<file path="config.mk">
export PLATFORM = ihp-sg13g2
export DESIGN_NAME = binario_bcd
export DESIGN_NICKNAME = d
export VERILOG_FILES = /design/src/rtl/binario_bcd.sv
export SDC_FILE = /design/constraint.sdc
export NUM_CORES = 1
export LEC_CHECK = 0
export BUFFER_PORTS_ARGS = -buffer_cell sg13g2_buf_2
export CORE_ASPECT_RATIO = 1.2
export CORE_UTILIZATION = 60
export DETAILED_ROUTE_END_ITERATION = 10
export HOLD_SLACK_MARGIN = 0.02
export PLACE_DENSITY = 0.82
export SETUP_SLACK_MARGIN = 0.15
export SYNTH_ARGS = -nofsm -noshare
export SYNTH_HDL_FRONTEND = slang
export SYNTH_SLANG_ARGS = --single-unit
export TNS_END_PERCENT = 10
</file>
<file path="constraint.sdc">
create_clock -name clock -period 2.55 [get_ports clock]
set_clock_uncertainty 0.1 [all_clocks]
set_input_delay 0.255 -clock clock [delete_from_list [all_inputs] [get_ports clock]]
set_output_delay 0.255 -clock clock [all_outputs]
set_load 0.03 [all_outputs]
</file>
<file path="src/rtl/binario_bcd.sv">
// Sequential double-dabble binary-to-BCD converter, one shift-and-add-3 step per clock.
// Optional build macro ZERO_BLANK_EN: leading zero digits are output as 4'hF (segments off).
module binario_bcd #(
  parameter int WIDTH  = 16,
  parameter int DIGITS = 5
) (
  input  logic                  clock,
  input  logic                  reset,
  input  logic                  inicio,
  input  logic [WIDTH-1:0]      entrada,
  output logic [4*DIGITS-1:0]   digitos,
  output logic                  ocupado,
  output logic                  pronto,
  output logic                  estouro
);

  localparam int CW = $clog2(WIDTH + 1);
  localparam int BW = 4 * DIGITS;

  localparam logic [1:0] OCIOSO   = 2'd0;
  localparam logic [1:0] CONVERTE = 2'd1;
  localparam logic [1:0] FIM      = 2'd2;

`ifdef ZERO_BLANK_EN
  function automatic logic [BW-1:0] formata(input logic [BW-1:0] v);
    logic [BW-1:0] r;
    logic          lider;
    r     = v;
    lider = 1'b1;
    for (int k = DIGITS - 1; k >= 1; k--) begin
      if (lider && (v[4*k +: 4] == 4'd0)) begin
        r[4*k +: 4] = 4'hF;
      end else begin
        lider = 1'b0;
      end
    end
    return r;
  endfunction
`else
  function automatic logic [BW-1:0] formata(input logic [BW-1:0] v);
    return v;
  endfunction
`endif

  localparam logic [BW-1:0] DIG_RST = formata({BW{1'b0}});

  logic [1:0]       estado_r;
  logic [WIDTH-1:0] bin_r;
  logic [BW-1:0]    bcd_r;
  logic             ovf_r;
  logic [CW-1:0]    cnt_r;
  logic [BW-1:0]    digitos_r;
  logic             ocupado_r;
  logic             pronto_r;
  logic             estouro_r;

  logic [BW-1:0]    adj_s;
  logic [BW-1:0]    bcd_nx_s;
  logic [WIDTH-1:0] bin_nx_s;
  logic             ovf_nx_s;

  // One double-dabble iteration: add 3 to digits >= 5, then shift {bcd, bin} left.
  always_comb begin
    adj_s = bcd_r;
    for (int k = 0; k < DIGITS; k++) begin
      if (bcd_r[4*k +: 4] >= 4'd5) begin
        adj_s[4*k +: 4] = bcd_r[4*k +: 4] + 4'd3;
      end else begin
        adj_s[4*k +: 4] = bcd_r[4*k +: 4];
      end
    end
    bcd_nx_s = {adj_s[BW-2:0], bin_r[WIDTH-1]};
    bin_nx_s = bin_r << 1;
    ovf_nx_s = ovf_r | adj_s[BW-1];
  end

  // Control FSM, datapath registers and registered outputs.
  always_ff @(posedge clock) begin
    if (reset) begin
      estado_r  <= OCIOSO;
      bin_r     <= {WIDTH{1'b0}};
      bcd_r     <= {BW{1'b0}};
      ovf_r     <= 1'b0;
      cnt_r     <= {CW{1'b0}};
      digitos_r <= DIG_RST;
      ocupado_r <= 1'b0;
      pronto_r  <= 1'b0;
      estouro_r <= 1'b0;
    end else begin
      pronto_r <= 1'b0;
      case (estado_r)
        OCIOSO, FIM: begin
          if (inicio) begin
            bin_r     <= entrada;
            bcd_r     <= {BW{1'b0}};
            ovf_r     <= 1'b0;
            cnt_r     <= CW'(WIDTH);
            ocupado_r <= 1'b1;
            estado_r  <= CONVERTE;
          end else begin
            estado_r  <= OCIOSO;
          end
        end
        CONVERTE: begin
          bin_r <= bin_nx_s;
          bcd_r <= bcd_nx_s;
          ovf_r <= ovf_nx_s;
          cnt_r <= cnt_r - CW'(1);
          // The step that empties the counter publishes the result directly.
          if (cnt_r == CW'(1)) begin
            digitos_r <= formata(bcd_nx_s);
            estouro_r <= ovf_nx_s;
            ocupado_r <= 1'b0;
            pronto_r  <= 1'b1;
            estado_r  <= FIM;
          end else begin
            estado_r  <= CONVERTE;
          end
        end
        default: begin
          estado_r  <= OCIOSO;
          ocupado_r <= 1'b0;
        end
      endcase
    end
  end

  assign digitos = digitos_r;
  assign ocupado = ocupado_r;
  assign pronto  = pronto_r;
  assign estouro = estouro_r;

endmodule

</file>
==> results of run 1 <==
sequential cells by signal, indices dropped and copies added (netlist names):
name	flops
bcd_r	20
digitos	20
bin_r	16
cnt_r	5
estado_r	2
estouro	1
ocupado	1
ovf_r	1
pronto	1
critical path, delay by kind of cell, from the launching register on:
kind,cells,cell delay (ns)
flip-flops,1,0.21
buffers and inverters,3,0.46
AND/OR/NAND/NOR,4,0.59
power groups by stage:
| stage | registers (mW) | logic [mW] | clock network [mW] |
|---|---|---|---|
| 2_1_floorplan | 1.51 | 0.100 | 0 |
| 3_3_place_gp | 1.51 | 0.145 | 0 |
| 3_5_place_dp | 1.51 | 0.148 | 0 |
| 4_1_cts | 1.49 | 0.151 | 0.796 |
| 5_1_grt | 1.50 | 0.174 | 0.850 |
| 6_report | 1.49 | 0.154 | 0.784 |
synth_stat cells, types with 5 or more instances:
| cell | number | share of area |
|---|---|---|
| o21ai_1 | 18 | 0.028 |
| nand2b_1 | 7 | 0.011 |
| buf_1 | 9 | 0.011 |
| a22oi_1 | 33 | 0.061 |
| nor2b_1 | 8 | 0.012 |
| xnor2_1 | 5 | 0.012 |
| nor3_2 | 5 | 0.014 |
| nand3_1 | 12 | 0.019 |
| dfrbpq_1 | 67 | 0.56 |
| buf_2 | 9 | 0.014 |
| mux2_1 | 7 | 0.022 |
| nor2_1 | 48 | 0.060 |
| nand2_1 | 35 | 0.044 |
| a21oi_1 | 40 | 0.062 |
| nor3_1 | 7 | 0.011 |
layout make-up:
type                            count  share of cell area
Tie cell                           67              0.0678
Clock inverter                     13             0.00987
Multi-Input combinational cell    244               0.321
Sequential cell                    67               0.458
Timing Repair Buffer               72              0.0871
Clock buffer                       17              0.0547
Inverter                            2             0.00152
per-layer routing:
metal   track usage  routed length, um  part of all wire  vias up
Metal1            -                  -                 -     1452
Metal4     0.000549                401             0.041        0
Metal2        0.246               5530              0.56     1207
Metal5            0                  0                 0        -
Metal3        0.111               3960              0.40       68
through the flow:
stage | setup slack (ns) | area (sq um)
finish | 1.06 | 7170
global route | 0.907 | 7170
CTS | 1.06 | 7150
detailed placement | 1.09 | 6660
global placement | 1.14 | 6660
floorplan | 1.54 | 6310
logic make-up after synthesis:
family / share of synthesized area
flip-flops: 0.563
multiplexers: 0.0218
buffers and inverters: 0.0417
XOR/XNOR: 0.0124
AO/OA/AOI/OAI: 0.168
other: 0.00124
AND/OR/NAND/NOR: 0.193
path summary, 6_finish.rpt:
| path | slack [ns] | end | cells after the start |
|---|---|---|---|
| max | 1.06 | digitos[19] | 7 |
| min | 0.03 | bin_r[5] | 3 |
| max reg2reg | 1.06 | digitos[19] | 7 |
| min reg2reg | 0.20 | digitos[5] | 2 |
==> summary.md, run 1 <==
| Metric | Value |
|---|---|
| # hold bufs at CTS | 2 |
| Main synth FF type | dfrbpq_1 |
| Tcrit/Tclk final | 0.584 |
| Worst path most repeated cell | buf_1 |
| Initial Utilization | 0.614 |
| Share of cells above drive strength 1 | 0.135 |
| CP required | 2.64 ns |
| Top Ports | 42 |
| Max-fanout violation count | 1 |
| Peak supply drop | 4.11 mV |
| Routed Antenna Nets | 0 |
| Fmax | 672 MHz |
| Syn Std Cell Area | 5840 sq um |
| CP peak stage delay | 0.23 ns |
| Area delta synth->final | 22.9% |
| Num CTS Buffers | 17 |
| Number of distinct library cells after synthesis | 30 |
| Number of sinks on the clock net | 67 |
| P_leak | 183 nW |
| Clock share of power | 0.323 |
| Status | complete, but fails checks |
| Fillers | 437 |
| CP Launch Point | estado_r[0] |
| Core area | 9500 sq um |
| Clk buf depth | 2 |
| Initial antenna violation count | 0 |
| Die H | 143 um |
| Worst hold path class | input pin to register |
| DP Cell Count | 449 |
| Least-Margin Pin Slew | 0.324 ns |
| Length of the first detailed-routing pass in iterations | 5 |
| Int Pwr | 2.01 mW |
| Relative slew slack | 0.871 |
| Largest net degree at the start of global routing | 17 |
| Tot Pwr | 2.43 mW |
| Post-Layout Cell Count | 482 |
| Net Sw Frac | 0.171 |
| Syn Area/Cell | 17.4 sq um |
| Yosys warnings | 1 |
| Violated checks | fanout limit |
| Synth Instances | 336 |
| Critical path class | register to register |
| Row cnt | 28 |
| CTS tree | built |
| Ant diodes | 0 |
| Combinational share of power | 0.063 |
| GRT Total Usage | 0.0843 |
| Drt wl/cell | 20.5 um |
| Nets | 490 |
| Placer congestion estimate | 0.488 |
| Vias in the first global route | 2744 |
| Die X-Extent | 125 um |
| Latest clock arrival within the worst-skew pair | 0.33 ns |
| CP max stage cell | and4_1 |
| Pins Over Slew Limit | 0 |
| RR Startpoint | estado_r[0] |
| Pwr/cell area | 339 nW/um^2 |
| Period minus WS final | 1.49 ns |
| Vias per cell | 5.66 |
| Root Buffer | buf_4 |
| Via count | 2727 |
| CP Max Fanout | 7 |
| Hold Startpoint | entrada[5] |
| Tapcell count | 0 |
| Commonest non-fill, non-tap cells in the layout | dfrbpq_1, tiehi, nor2_1, buf_2, a21oi_1 |
| Min Hold Slack | 0.0323 ns |
| Sequential Power Share | 0.614 |
| Dpl hpwl | 7490 um |
| I/O Buffers | 41 |
| Setup crit start kind | register |
| First-pass GRT wire length | 16700 um |
| Max-cap check violation count | 0 |
| Sw Pwr | 0.417 mW |
| Final Hold Violating Endpoints | 0 |
| Flops & latches, synth | 67 |
| Final Core Density | 0.755 |
| Unrepaired setup endpoints after global routing | no |
| Final setup viols | 0 |
| Die ar. | 17900 sq um |
| Sequential area share after synthesis | 0.563 |
| Worst Path Arrival | 1.58 ns |
| Setup tns final | 0 ns |
| Iteration-0 DRC Markers | 197 |
| Post_cts resized | 0 |
| Post-CTS Setup Repair Bufs | 0 |
| Worst Setup End Kind | register |
| Area of the multi-input gates | 2300 sq um |
| Drt drc | 0 |
| GRT Residual Overflow | 0 |
| Sequential cell area | 3280 sq um |
| Crit-path cells | nor2b_2 -> and4_1 -> buf_1 -> buf_1 -> buf_1 -> nor2_1 -> nor3_2 |
| H-tree depth | 4 |
| Clock transition at the registers of the reported paths | 0.03 ns |
| Wirelength, routed | 9890 um |
Power figures use the tool's default switching activity.
==> run 2, diff against run 1 <==
--- a/config.mk
+++ b/config.mk
@@ -7,10 +7,10 @@
 export LEC_CHECK = 0
 export BUFFER_PORTS_ARGS = -buffer_cell sg13g2_buf_2
 export CORE_ASPECT_RATIO = 1.2
-export CORE_UTILIZATION = 60
+export CORE_UTILIZATION = 52
 export DETAILED_ROUTE_END_ITERATION = 10
 export HOLD_SLACK_MARGIN = 0.02
-export PLACE_DENSITY = 0.82
+export PLACE_DENSITY = 0.75
 export SETUP_SLACK_MARGIN = 0.15
 export SYNTH_ARGS = -nofsm -noshare
 export SYNTH_HDL_FRONTEND = slang
==> constraint.sdc (replaced) <==
create_clock -name clock -period 1.2 [get_ports clock]
set_clock_uncertainty 0.1 [all_clocks]
set_input_delay 0.12 -clock clock [delete_from_list [all_inputs] [get_ports clock]]
set_output_delay 0.12 -clock clock [all_outputs]
set_load 0.03 [all_outputs]
==> run 2 against run 1 <==
Combinational power rose to 2.7 times the previous value; non-clock buffer count grew 30; routed wire length is 8.8% higher; hold slack improved by 0.067 ns; the run still ends with fanout limit unresolved; clock-buffer cell count unchanged; cell count up 6.2%; fmax increased by 39%; first-iteration DRC count rose by 35%; register-to-register slack got worse by 0.93 ns; via count rose by 3.5%.
==> summary.md, run 2 (synthesis results as in run 1) <==
| Metric | Value |
|---|---|
| Crit-path cells | nor2b_2 -> and4_2 -> buf_8 -> buf_8 -> o21ai_1 -> a21oi_1 |
| Dpl hpwl | 7800 um (+4.2%) |
| Placer congestion estimate | 0.501 (+2.6%) |
| Die ar. | 19900 sq um (+11%) |
| Drt drc | 0 (unchanged) |
| Die H | 151 um (+5.6%) |
| Core area | 10900 sq um (+15%) |
| Hold Crit Depth | 5 (+2) |
| Sw Pwr | 0.919 mW (+120%) |
| Fmax | 933 MHz (+39%) |
| Int Pwr | 4.36 mW (+120%) |
| GRT Residual Overflow | 0 (unchanged) |
| Root Buffer | buf_4 |
| RR Startpoint | estado_r[0] |
| Area delta synth->final | 33.0% |
| Initial Utilization | 0.536 (-0.0782) |
| Worst hold path class | input pin to register |
| Net Sw Frac | 0.174 (+0.00274) |
| Metal4 WL post-DR | 490 um (+22%) |
| Final Hold Violating Endpoints | 0 (unchanged) |
| Vias per cell | 5.51 (-2.6%) |
| Setup crit start kind | register |
| Row cnt | 30 (+7.1%) |
| I/O Buffers | 41 (unchanged) |
| Worst Path Arrival | 1.18 ns (-0.40 ns) |
| Combinational share of power | 0.080 (+0.017) |
| Latest clock arrival within the worst-skew pair | 0.33 ns (about the same) |
| Routed Antenna Nets | 0 (unchanged) |
| Ant diodes | 0 (unchanged) |
| Number of sinks on the clock net | 67 (unchanged) |
| Clock transition at the registers of the reported paths | 0.03 ns (about the same) |
| Tcrit/Tclk final | 0.893 (+0.309) |
| Clk buf depth | 2 (unchanged) |
| Worst Setup End Kind | register |
| Clock share of power | 0.318 (-0.005) |
| Top Ports | 42 (unchanged) |
| Nets | 520 (+6.1%) |
| Fillers | 511 (+17%) |
| Sequential cell area | 3280 sq um (about the same) |
| Tapcell count | 0 (unchanged) |
| CP peak stage delay | 0.21 ns (-0.02 ns) |
| Reg2reg end | estouro |
| Final setup viols | 0 (unchanged) |
| Period minus WS final | 1.07 ns (-0.417 ns) |
| Commonest non-fill, non-tap cells in the layout | tiehi, dfrbpq_1, buf_2, nor2_1, a21oi_1 |
| Num CTS Buffers | 17 (unchanged) |
| Hold Startpoint | inicio |
| CP required | 1.30 ns (-1.34 ns) |
| Metal3 wire length | 4240 um (+7.2%) |
| WHS Endpoint | estado_r[0] |
| Pins Over Slew Limit | 0 (unchanged) |
| First-pass GRT wire length | 17200 um (+3.3%) |
| Placed Area | 6790 sq um (+2.1%) |
| Vias in the first global route | 2820 (+2.8%) |
| Peak supply drop | 5.62 mV (+37%) |
| Uppermost routed layer | Metal4 |
| Kind of cell adding the most delay to the critical path | simple AND/OR/NAND/NOR gates |
| H-tree depth | 4 (unchanged) |
| Relative slew slack | 0.903 (+0.0322) |
| Share of cells above drive strength 1 | 0.191 (+0.0566) |
| Least-Margin Pin Slew | 0.243 ns (-0.0807 ns) |
| Max-fanout violation count | 1 (unchanged) |
| Metal2 Wirelength | 6030 um (+9.0%) |
| P_leak | 246 nW (+35%) |
| Crit path buf inv count | 2 (-1) |
| CP Max Fanout | 6 (-1) |
| CP max stage cell | and4_2 |
| Violated checks | fanout limit |
| Wirelength, routed | 10800 um (+8.8%) |
| GRT Total Usage | 0.0782 (-0.00614) |
| R2r worst-path depth | 6 (-1) |
| Sequential Power Share | 0.602 (-0.012) |
| CTS tree | built |
| Largest net degree at the start of global routing | 17 (unchanged) |
| Critical path class | register to register |
| Pwr/cell area | 680 nW/um^2 (+100%) |
| Commonest non-fill, non-tap cell in the layout | tiehi |
| Setup tns final | 0 ns (unchanged) |
| Length of the first detailed-routing pass in iterations | 4 (-1) |
| Drt wl/cell | 21.0 um (+2.5%) |
| Final instance area | 7760 sq um (+8.2%) |
| Die X-Extent | 132 um (+5.3%) |
| Reg-to-reg slack, setup | 0.13 ns (-0.93 ns) |
| Status | complete, but fails checks |
| Unrepaired setup endpoints after global routing | yes |
| Initial antenna violation count | 0 (unchanged) |
| Area of the multi-input gates | 2330 sq um (+1.2%) |
| Max-cap check violation count | 0 (unchanged) |
| Worst path most repeated cell | buf_8 |
| Iteration-0 DRC Markers | 266 (+35%) |
| Via count | 2822 (+3.5%) |
run 2: changes by cell type in the layout (fill, tap and decap cells not counted), moves of 3 or more:
cell | previous run | this run
buf_1 | 28 | 18
buf_2 | 41 | 55
buf_4 | 1 | 4
buf_8 | 16 | 24
dlygate4sd3_1 | 3 | 17
nor2_1 | 48 | 44
nor2_2 | 1 | 5
run 2: routing by layer:
layer / vias up / global-route usage
Metal5: - / 0
Metal4: 0 / 0.00148
Metal3: 81 / 0.107
Metal2: 1231 / 0.222
Metal1: 1510 / -
run 2: area by class of cell:
| type | count | share of cell area |
|---|---|---|
| Timing Repair Buffer | 102 | 0.153 |
| Clock buffer | 17 | 0.0505 |
| Multi-Input combinational cell | 244 | 0.300 |
| Tie cell | 67 | 0.0627 |
| Inverter | 2 | 0.00140 |
| Clock inverter | 13 | 0.00912 |
| Sequential cell | 67 | 0.423 |
run 2: tightest hold or removal path, delay by kind of cell:
kind	cells	cell delay (ns)
simple gates	2	0.13
buf+inv	2	0.19
compound gates	1	0.05
run 2: how the worst max path moves through the flow:
stage                              to  slack, ns  cells after the start   startpoint
final                         estouro       0.13                      6  estado_r[0]
after floorplan           digitos[11]       0.19                      6  estado_r[0]
after global placement      bcd_r[18]       0.07                      5  estado_r[0]
after global routing      digitos[15]       0.08                      6  estado_r[0]
after detailed placement   digitos[4]       0.03                      6  estado_r[0]
after CTS                   bcd_r[18]       0.12                      5  estado_r[0]
run 2: metrics by stage:
stage,power [mW],instances,setup slack (ns),hold WS (ns),util
after CTS,5.27,510,0.115,0.0871,0.701
after detailed placement,3.54,458,0.0309,0.175,0.624
after floorplan,3.42,402,0.186,0.139,-
after global routing,5.44,512,0.0762,0.123,0.713
final,5.28,512,0.129,0.0995,0.713
after global placement,3.53,458,0.0680,0.169,0.624
run 2: power groups by stage:
| stage | logic [mW] | clock network (mW) | registers [mW] |
|---|---|---|---|
| 2_1_floorplan | 0.213 | 0 | 3.21 |
| 6_report | 0.422 | 1.68 | 3.17 |
| 5_1_grt | 0.466 | 1.80 | 3.18 |
| 3_5_place_dp | 0.338 | 0 | 3.20 |
| 4_1_cts | 0.387 | 1.71 | 3.17 |
| 3_3_place_gp | 0.330 | 0 | 3.20 |
run 2: timing repair:
| item | CTS | global route |
|---|---|---|
| endpoints found under the setup margin | 56 | 60 |
| setup buffers | 5 | 2 |
| gates resized for setup | 13 | 22 |
| hold buffers | 17 | 0 |
| pin swaps | 2 | 2 |
| hold endpoints to repair | 23 | 0 |
==> run 3, diff against run 2 <==
--- a/config.mk
+++ b/config.mk
@@ -5,6 +5,7 @@
 export SDC_FILE = /design/constraint.sdc
 export NUM_CORES = 1
 export LEC_CHECK = 0
+export ABC_AREA = 1
 export BUFFER_PORTS_ARGS = -buffer_cell sg13g2_buf_2
 export CORE_ASPECT_RATIO = 1.2
 export CORE_UTILIZATION = 52
@@ -12,6 +13,7 @@
 export HOLD_SLACK_MARGIN = 0.02
 export PLACE_DENSITY = 0.75
 export SETUP_SLACK_MARGIN = 0.15
+export SKIP_CTS_REPAIR_TIMING = 1
 export SYNTH_ARGS = -nofsm -noshare
 export SYNTH_HDL_FRONTEND = slang
 export SYNTH_SLANG_ARGS = --single-unit
==> run 3 against run 2 <==
Largest power group unchanged; cell count is 10% higher; critical path depth is 2 higher; combinational power is 20% lower; sequential power hardly changed; synthesized area is 0.37% higher; the flow still finishes with violations (fanout limit).
==> summary.md, run 3 <==
| Metric | Value |
|---|---|
| H-tree depth | 4 (unchanged) |
| Number of distinct library cells after synthesis | 21 (-30%) |
| Drt wl/cell | 18.2 um (-13%) |
| Placer congestion estimate | 0.492 (-1.8%) |
| Worst hold path class | input pin to register |
| Relative slew slack | 0.924 (+0.0214) |
| Top-area cell type share of the netlist area | 0.560 (-0.00220) |
| Syn Std Cell Area | 5860 sq um (+0.37%) |
| Vias per cell | 4.98 (-9.6%) |
| Setup crit start kind | register |
| Int Pwr | 4.32 mW (-0.84%) |
| Dpl hpwl | 7690 um (-1.4%) |
| Most frequent cell after synthesis | nand2_1 |
| Crit-path cells | inv_1 -> nor2_2 -> buf_2 -> inv_4 -> nor2_2 -> nand2_2 -> buf_4 -> o21ai_1 |
| Critical path class | register to register |
| Vias in the first global route | 2820 (unchanged) |
| GRT Residual Overflow | 0 (unchanged) |
| Core area | 10900 sq um (+0.50%) |
| Share of cells above drive strength 1 | 0.147 (-0.0440) |
| Sequential area share after synthesis | 0.560 (-0.00220) |
| Worst Setup End Kind | register |
| Worst path most repeated cell | nor2_2 |
| Root Buffer | buf_4 |
| Grt Metal3 use | 0.110 (+0.00283) |
| Post-synth top cells | nand2_1, dfrbpq_1, inv_1 |
| GRT Total Usage | 0.0742 (-0.00395) |
| Status | complete, but fails checks |
| Iteration-0 DRC Markers | 146 (-45%) |
| Clock share of power | 0.329 (+0.011) |
| Final Hold Violating Endpoints | 0 (unchanged) |
| CP Max Fanout | 8 (+2) |
| Length of the first detailed-routing pass in iterations | 4 (unchanged) |
| Max-fanout violation count | 1 (unchanged) |
| Number of sinks on the clock net | 67 (unchanged) |
| CP max stage cell | dfrbpq_1 |
| CP required | 1.30 ns (about the same) |
| Main synth FF type | dfrbpq_1 |
| Ant diodes | 0 (unchanged) |
| Crit path buf inv count | 4 (+2) |
| Tcrit/Tclk final | 0.915 (+0.0224) |
| Die X-Extent | 132 um (+0.14%) |
| Initial Utilization | 0.535 (-0.000677) |
| Pwr/cell area | 679 nW/um^2 (-0.15%) |
| Clk buf depth | 2 (unchanged) |
| Min Hold Slack | 0.0293 ns (-0.0702 ns) |
| Fillers | 562 (+10%) |
| Top Ports | 42 (unchanged) |
| Initial antenna violation count | 0 (unchanged) |
| First-pass GRT wire length | 16700 um (-2.9%) |
| Row cnt | 30 (unchanged) |
| Fmax | 910 MHz (-2.5%) |
| Final setup viols | 0 (unchanged) |
| Largest net degree at the start of global routing | 17 (unchanged) |
| P_leak | 242 nW (-1.8%) |
| Commonest non-fill, non-tap cells in the layout | nand2_1, tiehi, dfrbpq_1, inv_1, buf_2 |
| Kind of cell adding the most delay to the critical path | buffers and inverters |
| Num CTS Buffers | 17 (unchanged) |
| Metal4 capacity usage during global routing | 0.000925 (-0.000555) |
| Synth Instances | 389 (+16%) |
| CP peak stage delay | 0.18 ns (-0.03 ns) |
| Syn Area/Cell | 15.1 sq um (-13%) |
| Peak supply drop | 6.55 mV (+16%) |
| Sequential cell area | 3280 sq um (unchanged) |
| Tot Pwr | 5.21 mW (-1.3%) |
| Sequential Power Share | 0.607 (+0.005) |
| Unrepaired setup endpoints after global routing | yes |
| Least-Margin Pin Slew | 0.190 ns (-0.0537 ns) |
| Area of the multi-input gates | 2180 sq um (-6.6%) |
| Latest clock arrival within the worst-skew pair | 0.33 ns (about the same) |
| Commonest non-fill, non-tap cell in the layout | nand2_1 |
| Metal2 usage | 0.196 (-0.0255) |
| Nets | 569 (+9.4%) |
| CTS tree | built |
| Wirelength, routed | 10300 um (-4.6%) |
| I/O Buffers | 41 (unchanged) |
| Area leader, netlist | dfrbpq_1 |
| Sw Pwr | 0.884 mW (-3.7%) |
| Drt drc | 0 (unchanged) |
| Tapcell count | 0 (unchanged) |
| Yosys warnings | 1 (unchanged) |
| Period minus WS final | 1.10 ns (+0.0269 ns) |
| Die ar. | 19900 sq um (+0.28%) |
| Routed Antenna Nets | 0 (unchanged) |
| Combinational share of power | 0.065 (-0.015) |
| Grt peak-use layer | Metal2 |
| Violated checks | fanout limit |
| Max-cap check violation count | 0 (unchanged) |
| Pins Over Slew Limit | 0 (unchanged) |
| Synth top area cells | dfrbpq_1, nand2_1, a21oi_1 |
| Worst Path Arrival | 1.20 ns (+0.02 ns) |
| Via count | 2805 (-0.60%) |
| Die H | 151 um (+0.14%) |
| Net Sw Frac | 0.170 (-0.00420) |
| Clock transition at the registers of the reported paths | 0.03 ns (about the same) |
| Area delta synth->final | 30.9% |
| Flops & latches, synth | 67 (unchanged) |
[run 3: cell count changes after synthesis, moves of 8 or more]
cell     change
nand2_1     +53
inv_1       +42
a22oi_1     -31
o21ai_1     +14
nand3_1     +12
nor3_1      +11
nor2b_1      -8
[run 3: area by class of cell]
cell class,count,share of cell area
clock inverter,13,0.00923
inverter,45,0.0334
multi-input combinational,257,0.284
timing repair buffer,95,0.129
sequential,67,0.428
clock buffer,19,0.0530
tie,67,0.0634
[run 3: per-stage QoR]
stage,cell area (sq um),worst slack (ns),setup TNS (ns),std cells,util
6_report,7670,0.102,0,563,0.701
3_5_place_dp,6840,0.0629,0,512,0.625
3_3_place_gp,6840,0.0885,0,512,0.625
4_1_cts,7310,0.0436,0,544,0.668
2_1_floorplan,6380,0.123,0,455,-
5_1_grt,7670,-0.0370,-0.114,563,0.701
[run 3: cell families (layout without fill, tap and decap cells)]
kind of cell | after synthesis | count (layout) | synth area share
other | 1 | 67 | 0.00124
DFF | 67 | 67 | 0.560
AOI/OAI and AO/OA | 70 | 70 | 0.110
and+or+nand+nor | 178 | 178 | 0.237
buffers and inverters | 64 | 172 | 0.0688
xor gates and xnor gates | 9 | 9 | 0.0223
[run 3: final timing paths]
kind | cells after the start | endpoint | from | slack (ns)
setup / recovery | 8 | digitos[8] | estado_r[0] | 0.10
setup reg to reg | 8 | digitos[8] | estado_r[0] | 0.10
hold / removal | 4 | bin_r[15] | inicio | 0.03
hold reg to reg | 2 | digitos[15] | digitos[15] | 0.19
[run 3: power by group through the flow]
stage / sequential (mW) / combinational [mW] / clock (mW)
final: 3.16 / 0.337 / 1.71
after detailed placement: 3.19 / 0.284 / 0
after global placement: 3.19 / 0.280 / 0
after global routing: 3.16 / 0.383 / 1.86
after CTS: 3.16 / 0.285 / 1.74
after floorplan: 3.19 / 0.185 / 0
[run 3: tightest hold or removal path, stage by stage]
cell,delay [ns]
buf_2,0.06
nand2_1,0.06
inv_1,0.10
a221oi_1,0.09
[run 3: routing by layer]
metal   share of wire  wire length, um
Metal2           0.57             5850
Metal3           0.41             4190
Metal4          0.020              206
Metal5         0.0022               23
